===== src/rtl/seq_alu_if.sv =====
// Issue/result handshake bundle for seq_alu: operands and op select in,
// registered result and flags out, each side with valid/ready.
interface seq_alu_if #(
    parameter int WIDTH = 32
);
    logic             in_valid;
    logic             in_ready;
    logic [WIDTH-1:0] A;
    logic [WIDTH-1:0] B;
    logic [3:0]       sel;
    logic             Cin;
    logic             out_valid;
    logic             out_ready;
    logic [WIDTH-1:0] Y;
    logic             Cout;
    logic             Negative;
    logic             Zero;
    logic             Overflow;

    modport master (
        output in_valid, A, B, sel, Cin, out_ready,
        input  in_ready, out_valid, Y, Cout, Negative, Zero, Overflow
    );

    modport slave (
        input  in_valid, A, B, sel, Cin, out_ready,
        output in_ready, out_valid, Y, Cout, Negative, Zero, Overflow
    );
endinterface


===== src/rtl/seq_alu.sv =====
// Handshaked ALU: single-cycle logic/arith/shift ops plus a WIDTH-cycle
// shift-add unsigned multiplier; result and flags held until drained.
module seq_alu #(
    parameter int WIDTH = 32
) (
    input  logic     clk,
    input  logic     rst_n,
    seq_alu_if.slave bus
);
    localparam int CW = $clog2(WIDTH);
    localparam logic [CW-1:0] LAST = CW'(WIDTH - 1);

    localparam logic [3:0] OP_AND  = 4'b0000;
    localparam logic [3:0] OP_OR   = 4'b0001;
    localparam logic [3:0] OP_NOTA = 4'b0010;
    localparam logic [3:0] OP_NOR  = 4'b0011;
    localparam logic [3:0] OP_XOR  = 4'b0100;
    localparam logic [3:0] OP_NAND = 4'b0101;
    localparam logic [3:0] OP_ADD  = 4'b0110;
    localparam logic [3:0] OP_SUB  = 4'b0111;
    localparam logic [3:0] OP_SUBB = 4'b1000;
    localparam logic [3:0] OP_MUL  = 4'b1001;
    localparam logic [3:0] OP_SHL  = 4'b1010;
    localparam logic [3:0] OP_ASL  = 4'b1011;
    localparam logic [3:0] OP_SHR  = 4'b1100;
    localparam logic [3:0] OP_SAR  = 4'b1101;

    typedef enum logic [1:0] {IDLE, MUL, DONE} state_t;

    state_t             state, state_nxt;
    logic [WIDTH-1:0]   mcand, mplier;
    logic [2*WIDTH-1:0] acc, acc_nxt;
    logic [CW-1:0]      cnt;
    logic [WIDTH:0]     mul_sum;
    logic [WIDTH:0]     sum_add, sum_sub, sum_subb;
    logic [WIDTH-1:0]   op_y;
    logic               op_c, op_v;
    logic               is_mul;

    assign is_mul       = (bus.sel == OP_MUL);
    assign bus.in_ready = (state == IDLE);
    assign bus.out_valid = (state == DONE);

    always_ff @(posedge clk) begin
        if (!rst_n) state <= IDLE;
        else        state <= state_nxt;
    end

    always_comb begin
        state_nxt = state;
        case (state)
            IDLE:    if (bus.in_valid) state_nxt = is_mul ? MUL : DONE;
            MUL:     if (cnt == LAST) state_nxt = DONE;
            DONE:    if (bus.out_ready) state_nxt = IDLE;
            default: state_nxt = IDLE;
        endcase
    end

    assign sum_add  = {1'b0, bus.A} + {1'b0, bus.B} + {{WIDTH{1'b0}}, bus.Cin};
    assign sum_sub  = {1'b0, bus.A} + {1'b0, ~bus.B} + {{WIDTH{1'b0}}, 1'b1};
    assign sum_subb = {1'b0, bus.A} + {1'b0, ~bus.B} + {{WIDTH{1'b0}}, bus.Cin};

    // Single-cycle result, evaluated on the live inputs and captured at accept.
    always_comb begin
        op_y = '0;
        op_c = 1'b0;
        op_v = 1'b0;
        case (bus.sel)
            OP_AND:  op_y = bus.A & bus.B;
            OP_OR:   op_y = bus.A | bus.B;
            OP_NOTA: op_y = ~bus.A;
            OP_NOR:  op_y = ~(bus.A | bus.B);
            OP_XOR:  op_y = bus.A ^ bus.B;
            OP_NAND: op_y = ~(bus.A & bus.B);
            OP_ADD: begin
                {op_c, op_y} = sum_add;
                op_v = (bus.A[WIDTH-1] == bus.B[WIDTH-1]) && (op_y[WIDTH-1] != bus.A[WIDTH-1]);
            end
            OP_SUB: begin
                {op_c, op_y} = sum_sub;
                op_v = (bus.A[WIDTH-1] != bus.B[WIDTH-1]) && (op_y[WIDTH-1] != bus.A[WIDTH-1]);
            end
            OP_SUBB: begin
                {op_c, op_y} = sum_subb;
                op_v = (bus.A[WIDTH-1] != bus.B[WIDTH-1]) && (op_y[WIDTH-1] != bus.A[WIDTH-1]);
            end
            OP_SHL, OP_ASL: begin
                op_y = {bus.A[WIDTH-2:0], 1'b0};
                op_c = bus.A[WIDTH-1];
                op_v = bus.A[WIDTH-1] ^ bus.A[WIDTH-2];
            end
            OP_SHR: begin
                op_y = {1'b0, bus.A[WIDTH-1:1]};
                op_c = bus.A[0];
            end
            OP_SAR: begin
                op_y = {bus.A[WIDTH-1], bus.A[WIDTH-1:1]};
                op_c = bus.A[0];
            end
            default: ;
        endcase
    end

    // Shift-add step: conditional add into the upper half, then shift the
    // whole accumulator right with the carry entering at the top.
    assign mul_sum = {1'b0, acc[2*WIDTH-1:WIDTH]} + (mplier[0] ? {1'b0, mcand} : '0);
    assign acc_nxt = {mul_sum, acc[WIDTH-1:1]};

    always_ff @(posedge clk) begin
        if (!rst_n) begin
            mcand        <= '0;
            mplier       <= '0;
            acc          <= '0;
            cnt          <= '0;
            bus.Y        <= '0;
            bus.Cout     <= 1'b0;
            bus.Negative <= 1'b0;
            bus.Zero     <= 1'b0;
            bus.Overflow <= 1'b0;
        end else begin
            case (state)
                IDLE: if (bus.in_valid) begin
                    if (is_mul) begin
                        mcand  <= bus.A;
                        mplier <= bus.B;
                        acc    <= '0;
                        cnt    <= '0;
                    end else begin
                        bus.Y        <= op_y;
                        bus.Cout     <= op_c;
                        bus.Negative <= op_y[WIDTH-1];
                        bus.Zero     <= (op_y == '0);
                        bus.Overflow <= op_v;
                    end
                end
                MUL: begin
                    acc    <= acc_nxt;
                    mplier <= mplier >> 1;
                    cnt    <= cnt + CW'(1);
                    if (cnt == LAST) begin
                        bus.Y        <= acc_nxt[WIDTH-1:0];
                        bus.Cout     <= 1'b0;
                        bus.Negative <= acc_nxt[WIDTH-1];
                        bus.Zero     <= (acc_nxt[WIDTH-1:0] == '0);
                        bus.Overflow <= |acc_nxt[2*WIDTH-1:WIDTH];
                    end
                end
                default: ;
            endcase
        end
    end
endmodule


===== src/flat_wrapper.sv =====
// flat-port wrapper written by rule: the top's interface ports become plain ports
module seq_alu_flat 
#(
    parameter int WIDTH = 32
)
  (clk, rst_n, bus_in_valid, bus_A, bus_B, bus_sel, bus_Cin, bus_out_ready, bus_in_ready, bus_out_valid, bus_Y, bus_Cout, bus_Negative, bus_Zero, bus_Overflow);
  seq_alu_if #(.WIDTH(WIDTH)) bus_i ();
  input  logic clk;
  input  logic rst_n;
  input wire logic [$bits(bus_i.in_valid)-1:0] bus_in_valid;
  input wire logic [$bits(bus_i.A)-1:0] bus_A;
  input wire logic [$bits(bus_i.B)-1:0] bus_B;
  input wire logic [$bits(bus_i.sel)-1:0] bus_sel;
  input wire logic [$bits(bus_i.Cin)-1:0] bus_Cin;
  input wire logic [$bits(bus_i.out_ready)-1:0] bus_out_ready;
  output wire logic [$bits(bus_i.in_ready)-1:0] bus_in_ready;
  output wire logic [$bits(bus_i.out_valid)-1:0] bus_out_valid;
  output wire logic [$bits(bus_i.Y)-1:0] bus_Y;
  output wire logic [$bits(bus_i.Cout)-1:0] bus_Cout;
  output wire logic [$bits(bus_i.Negative)-1:0] bus_Negative;
  output wire logic [$bits(bus_i.Zero)-1:0] bus_Zero;
  output wire logic [$bits(bus_i.Overflow)-1:0] bus_Overflow;
  assign bus_i.in_valid = bus_in_valid;
  assign bus_i.A = bus_A;
  assign bus_i.B = bus_B;
  assign bus_i.sel = bus_sel;
  assign bus_i.Cin = bus_Cin;
  assign bus_i.out_ready = bus_out_ready;
  assign bus_in_ready = bus_i.in_ready;
  assign bus_out_valid = bus_i.out_valid;
  assign bus_Y = bus_i.Y;
  assign bus_Cout = bus_i.Cout;
  assign bus_Negative = bus_i.Negative;
  assign bus_Zero = bus_i.Zero;
  assign bus_Overflow = bus_i.Overflow;
  seq_alu #(.WIDTH(WIDTH)) u_core (.clk(clk), .rst_n(rst_n), .bus(bus_i));
endmodule

===== config.mk =====
export PLATFORM = asap7
export DESIGN_NAME = seq_alu_flat
export DESIGN_NICKNAME = d
export VERILOG_FILES = /design/src/rtl/seq_alu_if.sv /design/src/rtl/seq_alu.sv /design/src/flat_wrapper.sv
export SDC_FILE = /design/constraint.sdc
export NUM_CORES = 1
export LEC_CHECK = 0
export ABC_CLOCK_PERIOD_IN_PS = 990
export BUFFER_PORTS_ARGS = -buffer_cell BUFx4_ASAP7_75t_R
export CORE_MARGIN = 2.5
export CORE_UTILIZATION = 50
export CORNER = TC
export CTS_CLUSTER_DIAMETER = 15
export DETAILED_ROUTE_END_ITERATION = 7
export PLACE_DENSITY = 0.69
export SETUP_SLACK_MARGIN = 2.0
export SYNTH_ARGS = -nofsm -noshare
export SYNTH_HDL_FRONTEND = slang
export SYNTH_SLANG_ARGS = --single-unit

===== constraint.sdc =====
# times in ps, capacitances in fF
create_clock -name clk -period 990 [get_ports clk]
set_clock_uncertainty 10 [all_clocks]
set_input_delay 148.5 -clock clk [delete_from_list [all_inputs] [get_ports clk]]
set_output_delay 148.5 -clock clk [all_outputs]
set_load 10 [all_outputs]

==> results of run 1 <==
[critical path, cell delays in order, from the launching register on]
cell and delay, ps:
DFFHQNx3 111, OR3x1 51, FAx1 34, INVx1 29, OR4x1 41, AND5x1 29
AO21x1 34, AO21x1 34, XNOR2x1 26, OR4x1 37, OR4x1 39, OR5x1 53
OR5x1 47, OR5x1 47, OR5x1 51, AND4x1 27, OA31x2 27
[routing by layer]
layer,vias to the layer above,GRT usage (%),share of wire [%]
M7,-,0.0980,0.11
M4,347,4.44,15
M1,8827,-,-
M2,13245,26.3,33
M3,2337,22.6,46
M6,4,0.0997,0.19
M5,18,4.84,6.1
[sequential cells by signal, summed over array words and instances, names as in the netlist]
| register | flops |
|---|---|
| u_core.bus.Cout | 1 |
| u_core.cnt | 5 |
| u_core.state | 2 |
| u_core.bus.Zero | 1 |
| u_core.bus.Negative | 1 |
| u_core.bus.Y | 31 |
| u_core.bus.Overflow | 1 |
| u_core.mcand | 32 |
| u_core.mplier | 32 |
| u_core.acc | 63 |
[cell usage in the layout (no fill, tap or decap), types with 85 or more instances in the layout]
master | Yosys | routed
OA211x2 | 135 | 135
NOR2x1 | 97 | 97
NAND2x1 | 163 | 163
XNOR2x2 | 145 | 145
INVx1 | 181 | 180
AO32x1 | 85 | 85
AO21x1 | 185 | 185
AND3x1 | 87 | 87
BUFx4 | 1 | 110
AND2x2 | 176 | 176
DFFHQNx1 | 169 | 168
OA21x2 | 99 | 99
[final timing paths]
kind                                             to             start  slack (ps)  cells after the start
worst max-delay path            u_core.bus.Overflow  u_core.mplier[0]         242                     16
worst min-delay path               u_core.mplier[4]  u_core.mplier[5]          41                      1
worst max register to register  u_core.bus.Overflow  u_core.mplier[0]         242                     16
worst min register to register     u_core.mplier[4]  u_core.mplier[5]          41                      1
[cells by family (layout without fill, tap and decap cells)]
logic type	Yosys count	after routing	synth area share, %
AOI/OAI and AO/OA	842	842	35.0
xor gates and xnor gates	197	197	10.9
adders and majority gates	41	41	1.95
buffers and inverters	403	344	8.80
DFF	169	169	17.0
and+or+nand+nor	824	824	26.4
[power by group]
| group | total [W] | switching, W | internal (W) | leakage, nW |
|---|---|---|---|---|
| Clock | 0.000236 | 0.000109 | 0.000127 | 11.1 |
| Combinational | 0.000286 | 0.000165 | 0.000121 | 220 |
| Sequential | 0.000216 | 0.00000413 | 0.000212 | 37.4 |
[final cells by class]
cell class | instances | area, µm²
Fill cell | 3005 | 271
Multi-Input combinational cell | 1904 | 216
Sequential cell | 169 | 49.3
Timing Repair Buffer | 127 | 12.8
Inverter | 185 | 8.22
Clock buffer | 17 | 5.31
Tap cell | 176 | 5.13
Clock inverter | 15 | 3.56
[metrics by stage]
step / worst slack, ps / cells
floorplan: 170 / 2476
CTS: 241 / 2593
detailed placement: 190 / 2561
global route: 228 / 2593
global placement: 196 / 2561
finish: 242 / 2593
==> results.toml, run 1 <==
[finish]
diodes = 0
drive_above_1_share_pct = 38.7
final_cell_area_um2 = 300
fin_nets = 2481
syn_to_final_growth_pct = 3.27
final_util_pct = 52.6

[routing]
drt-wirelength-per-cell_um = 3.40
via_per_inst = 9.56
dr_wl_m4_um = 1300
vias = 24778
detail-route-antenna-nets = 0
dr.pass1.iters = 5
drtIter0Drc = 744
drt_wl_total_um = 8810
remaining_drc_errors = 0
wirelength_m2_um = 2930
dr_wl_m3_um = 4010

[sta]
maxSlewHeadroom_pct = 3.73
slew_viol_final = 0
finalSetupTns_ps = 0
layout_worst_path_cycle_share_pct = 75.5
period_minus_slack_ps = 748
finalHoldViolCount = 0
whs_ps = 41.4
grt_setup_unrepaired = "false"
max_freq_mhz = 1340
tightest_slew_ps = 308
finalSetupViolCount = 0

[synthesis]
syn_area_per_cell_um2 = 0.117
synth_top_area_share_pct = 17.0
ys_async_sr_fraction_pct = 0
synth_largest_area_cell = "DFFHQNx1"
synth_warnings = 1
synth.most_common_cell = "AO21x1"
synthTopCellsByCount = "AO21x1, BUFx2, INVx1"
synth_nets = 2553
synth_ff_type = "DFFHQNx1"
ys_seq_area_share_pct = 17.0
synthDistinctLibCells = 54
syn_area_um2 = 291
synthCells = 2476
ys_seq_elements = 169
synthTopCellsByArea = "DFFHQNx1, XNOR2x2, AO21x1, OA211x2, AND2x2"

[placed_design]
place_congestion = 0.656
placed_area_um2 = 291
port_buffers = 110
dpl.hpwl_um = 6770

[power]
power_density_nw_per_um2 = 2460
power.total_w = 0.000739
ir_drop_uv = 1610
p_leak_nw = 269

[worst_setup_path]
cp_data_arrival_time_ps = 810
worst_ep_required_time_ps = 1052
crit_path_end_kind = "flip-flop"
crit_fanout = 30
startpoint_type = "flip-flop"
criticalPathCategory = "reg2reg"

[clocking]
clk_pin_slew_ps = 15
htree_levels = 4
clockBufferDepth = 2
ctsHoldBuffers = 0
tritoncts = "done"
cts_buffers = 17
clock-sinks = 169
postCtsSetupRepairBufs = 0
cts-root-buf = "BUFx8"
cts_resized = 0
clock_latency_ps = 86

[outcome]
status = "finished clean"

[global_route]
grt_pass1_vias = 21281
grt_overflow = 0
gr-usage-all-layers_pct = 11.9
grt_max_degree = 89
grt_pass1_wl_um = 12800

[floorplan]
die-area_um2 = 847
core_area_um2 = 571
die_y_um = 29.1
start_util_pct = 50.9
fp.dieW_um = 29.1
boundaryPins = 111
fp-row-count = 88

[hold_path]
hold_path.class = "reg2reg"

[run]
maxCapViolCount = 0
Power figures use the tool's default switching activity.
==> run 2: changes to the inputs <==
ABC_CLOCK_PERIOD_IN_PS = 610   (was 990)
PLACE_DENSITY = 0.72   (was 0.69)
clock period = 610 ps   (was 990 ps; I/O delays follow)
==> results.toml, run 2 (synthesis gave the netlist of run 1 again) <==
[placed_design]
place_congestion = 0.691
dpl.hpwl_um = 7110
dp_worst_setup_slack_ps = -86.5
port_buffers = 110
dp.cells = 2913

[hold_path]
hold_path.class = "in2reg"
hold-path-endpoint = "u_core.state[1]"
hold_depth = 3
min-delay-start = "bus_out_ready"

[worst_setup_path]
timing.rr.end = "u_core.bus.Overflow"
reg2reg_slack_ps = -32
cp_data_arrival_time_ps = 704
criticalPathCategory = "reg2reg"
crit_path_end_kind = "flip-flop"
startpoint_type = "flip-flop"
worst_ep_required_time_ps = 673
crit_fanout = 31
r2r_start = "u_core.mplier[0]"
reg2regPathDepth = 15

[routing]
remaining_drc_errors = 0
drt_wl_total_um = 8910
dr.pass1.iters = 6
detail-route-antenna-nets = 0
wirelength_m2_um = 2820
drt-wirelength-per-cell_um = 3.02
via_per_inst = 8.90
dr_wl_m3_um = 4320
dr_wl_m4_um = 1400
vias = 26207
drtIter0Drc = 1038

[power]
power.total_w = 0.00131
p_int_w = 0.000856
pwr-share-seq_pct = 26.8
power_density_nw_per_um2 = 3940
p_comb_share_pct = 41.9
ir_drop_uv = 3390
p_sw_w = 0.000454
p_leak_nw = 319
pwr-share-clk_pct = 31.4
swShare_pct = 34.6

[clocking]
tritoncts = "done"
ctsHoldBuffers = 0
clock_latency_ps = 86
clock-sinks = 169
clockBufferDepth = 2
htree_levels = 4
clk_pin_slew_ps = 15
cts_buffers = 17
cts-root-buf = "BUFx8"

[finish]
largest_reg_flops = 63
syn_to_final_growth_pct = 14.4
final_cell_mix = "BUFx3, AO21x1, INVx1"
final_common_cell = "BUFx3"
diodes = 0
regMostFlops = "u_core.acc"
finalNonFillerCells = 2946
top_regs = "u_core.acc: 63 flops, u_core.mcand: 32 flops, u_core.mplier: 32 flops"
drive_above_1_share_pct = 47.0
final_util_pct = 58.2
fin_nets = 2834

[global_route]
grt_pass1_wl_um = 13000
grt_max_degree = 93
gr-usage-all-layers_pct = 12.0
grt_pass1_vias = 23031
grt_overflow = 0

[floorplan]
core_area_um2 = 571
start_util_pct = 50.9
boundaryPins = 111
fp-row-count = 88
fp.dieW_um = 29.1
die_y_um = 29.1
die-area_um2 = 847

[sta]
finalSetupViolCount = 1
tightest_slew_ps = 229
finalHoldViolCount = 0
period_minus_slack_ps = 642
maxSlewHeadroom_pct = 28.5
setup_slack_ps = -31.5
grt_setup_unrepaired = "true"
max_freq_mhz = 1560
slew_viol_final = 0
layout_worst_path_cycle_share_pct = 105

[outcome]
violations = "negative setup slack"
status = "complete, but fails checks"

[run]
maxCapViolCount = 0
run 2: cell types whose count changed in the layout (fill, tap and decap cells not counted), sizes merged:
cell,previous run,this run
BUF,144,500
CKINVDC,8,2
INV,192,195
run 2: layer usage:
metal | part of all wire, % | vias up | GRT usage, %
M5 | 4.0 | 14 | 3.27
M1 | - | 9533 | -
M7 | 0.034 | - | 0
M4 | 16 | 248 | 4.49
M3 | 48 | 2257 | 24.6
M2 | 32 | 14153 | 25.7
M6 | 0.16 | 2 | 0
run 2: cell type report:
cell class | count | area (µm²)
clock buffer | 20 | 6.62
clock inverter | 12 | 1.75
fill | 2930 | 239
inverter | 185 | 8.25
multi-input combinational | 1904 | 217
sequential | 169 | 49.3
tap | 176 | 5.13
timing repair buffer | 480 | 44.6
run 2: repair_timing:
| action | 4_1_cts | 5_1_grt |
|---|---|---|
| endpoints found under the setup margin | 1 | 6 |
| setup buffers | 1 | 1 |
| cloned | 0 | 0 |
| pin swaps | 2 | 11 |
| resized for setup | 4 | 8 |
run 2: stage by stage:
stage	setup TNS, ps	hold WS [ps]	area, µm²
final	-31.5	34.4	332
after global routing	-43.2	30.0	332
after CTS	-23.9	26.3	332
after detailed placement	-1173	46.7	323
after global placement	-1016	45.8	323
after floorplan	-240	45.4	292
run 2: worst max-delay path by stage:
stage,from,to,slack (ps),depth (start not counted)
after CTS,u_core.mplier[0],u_core.bus.Overflow,-24,16
after global routing,u_core.mplier[0],u_core.bus.Overflow,-43,16
final,u_core.mplier[0],u_core.bus.Overflow,-32,15
after global placement,bus_B[0],u_core.bus.Zero,-78,18
after detailed placement,bus_B[0],u_core.bus.Zero,-86,18
after floorplan,u_core.mplier[0],u_core.bus.Overflow,-89,21
run 2: power groups by stage:
stage	logic, W	clock network, W	registers [W]
after floorplan	0.000387	0	0.000359
after global placement	0.000534	0	0.000360
after detailed placement	0.000539	0	0.000361
after CTS	0.000540	0.000413	0.000351
after global routing	0.000563	0.000424	0.000350
final	0.000549	0.000411	0.000351
run 2: critical path: stages, from the launching register on:
cell and delay, ps:
DFFHQNx3 67, BUFx4 53, BUFx6f 45, AOI21x1 14, OR3x1 34, AO33x2 46
AO21x1 31, XNOR2x1 26, OR4x1 34, OR4x1 36, OR5x1 42, OR5x1 40
OR5x1 45, OR5x1 42, AND4x1 25, OA31x2 26
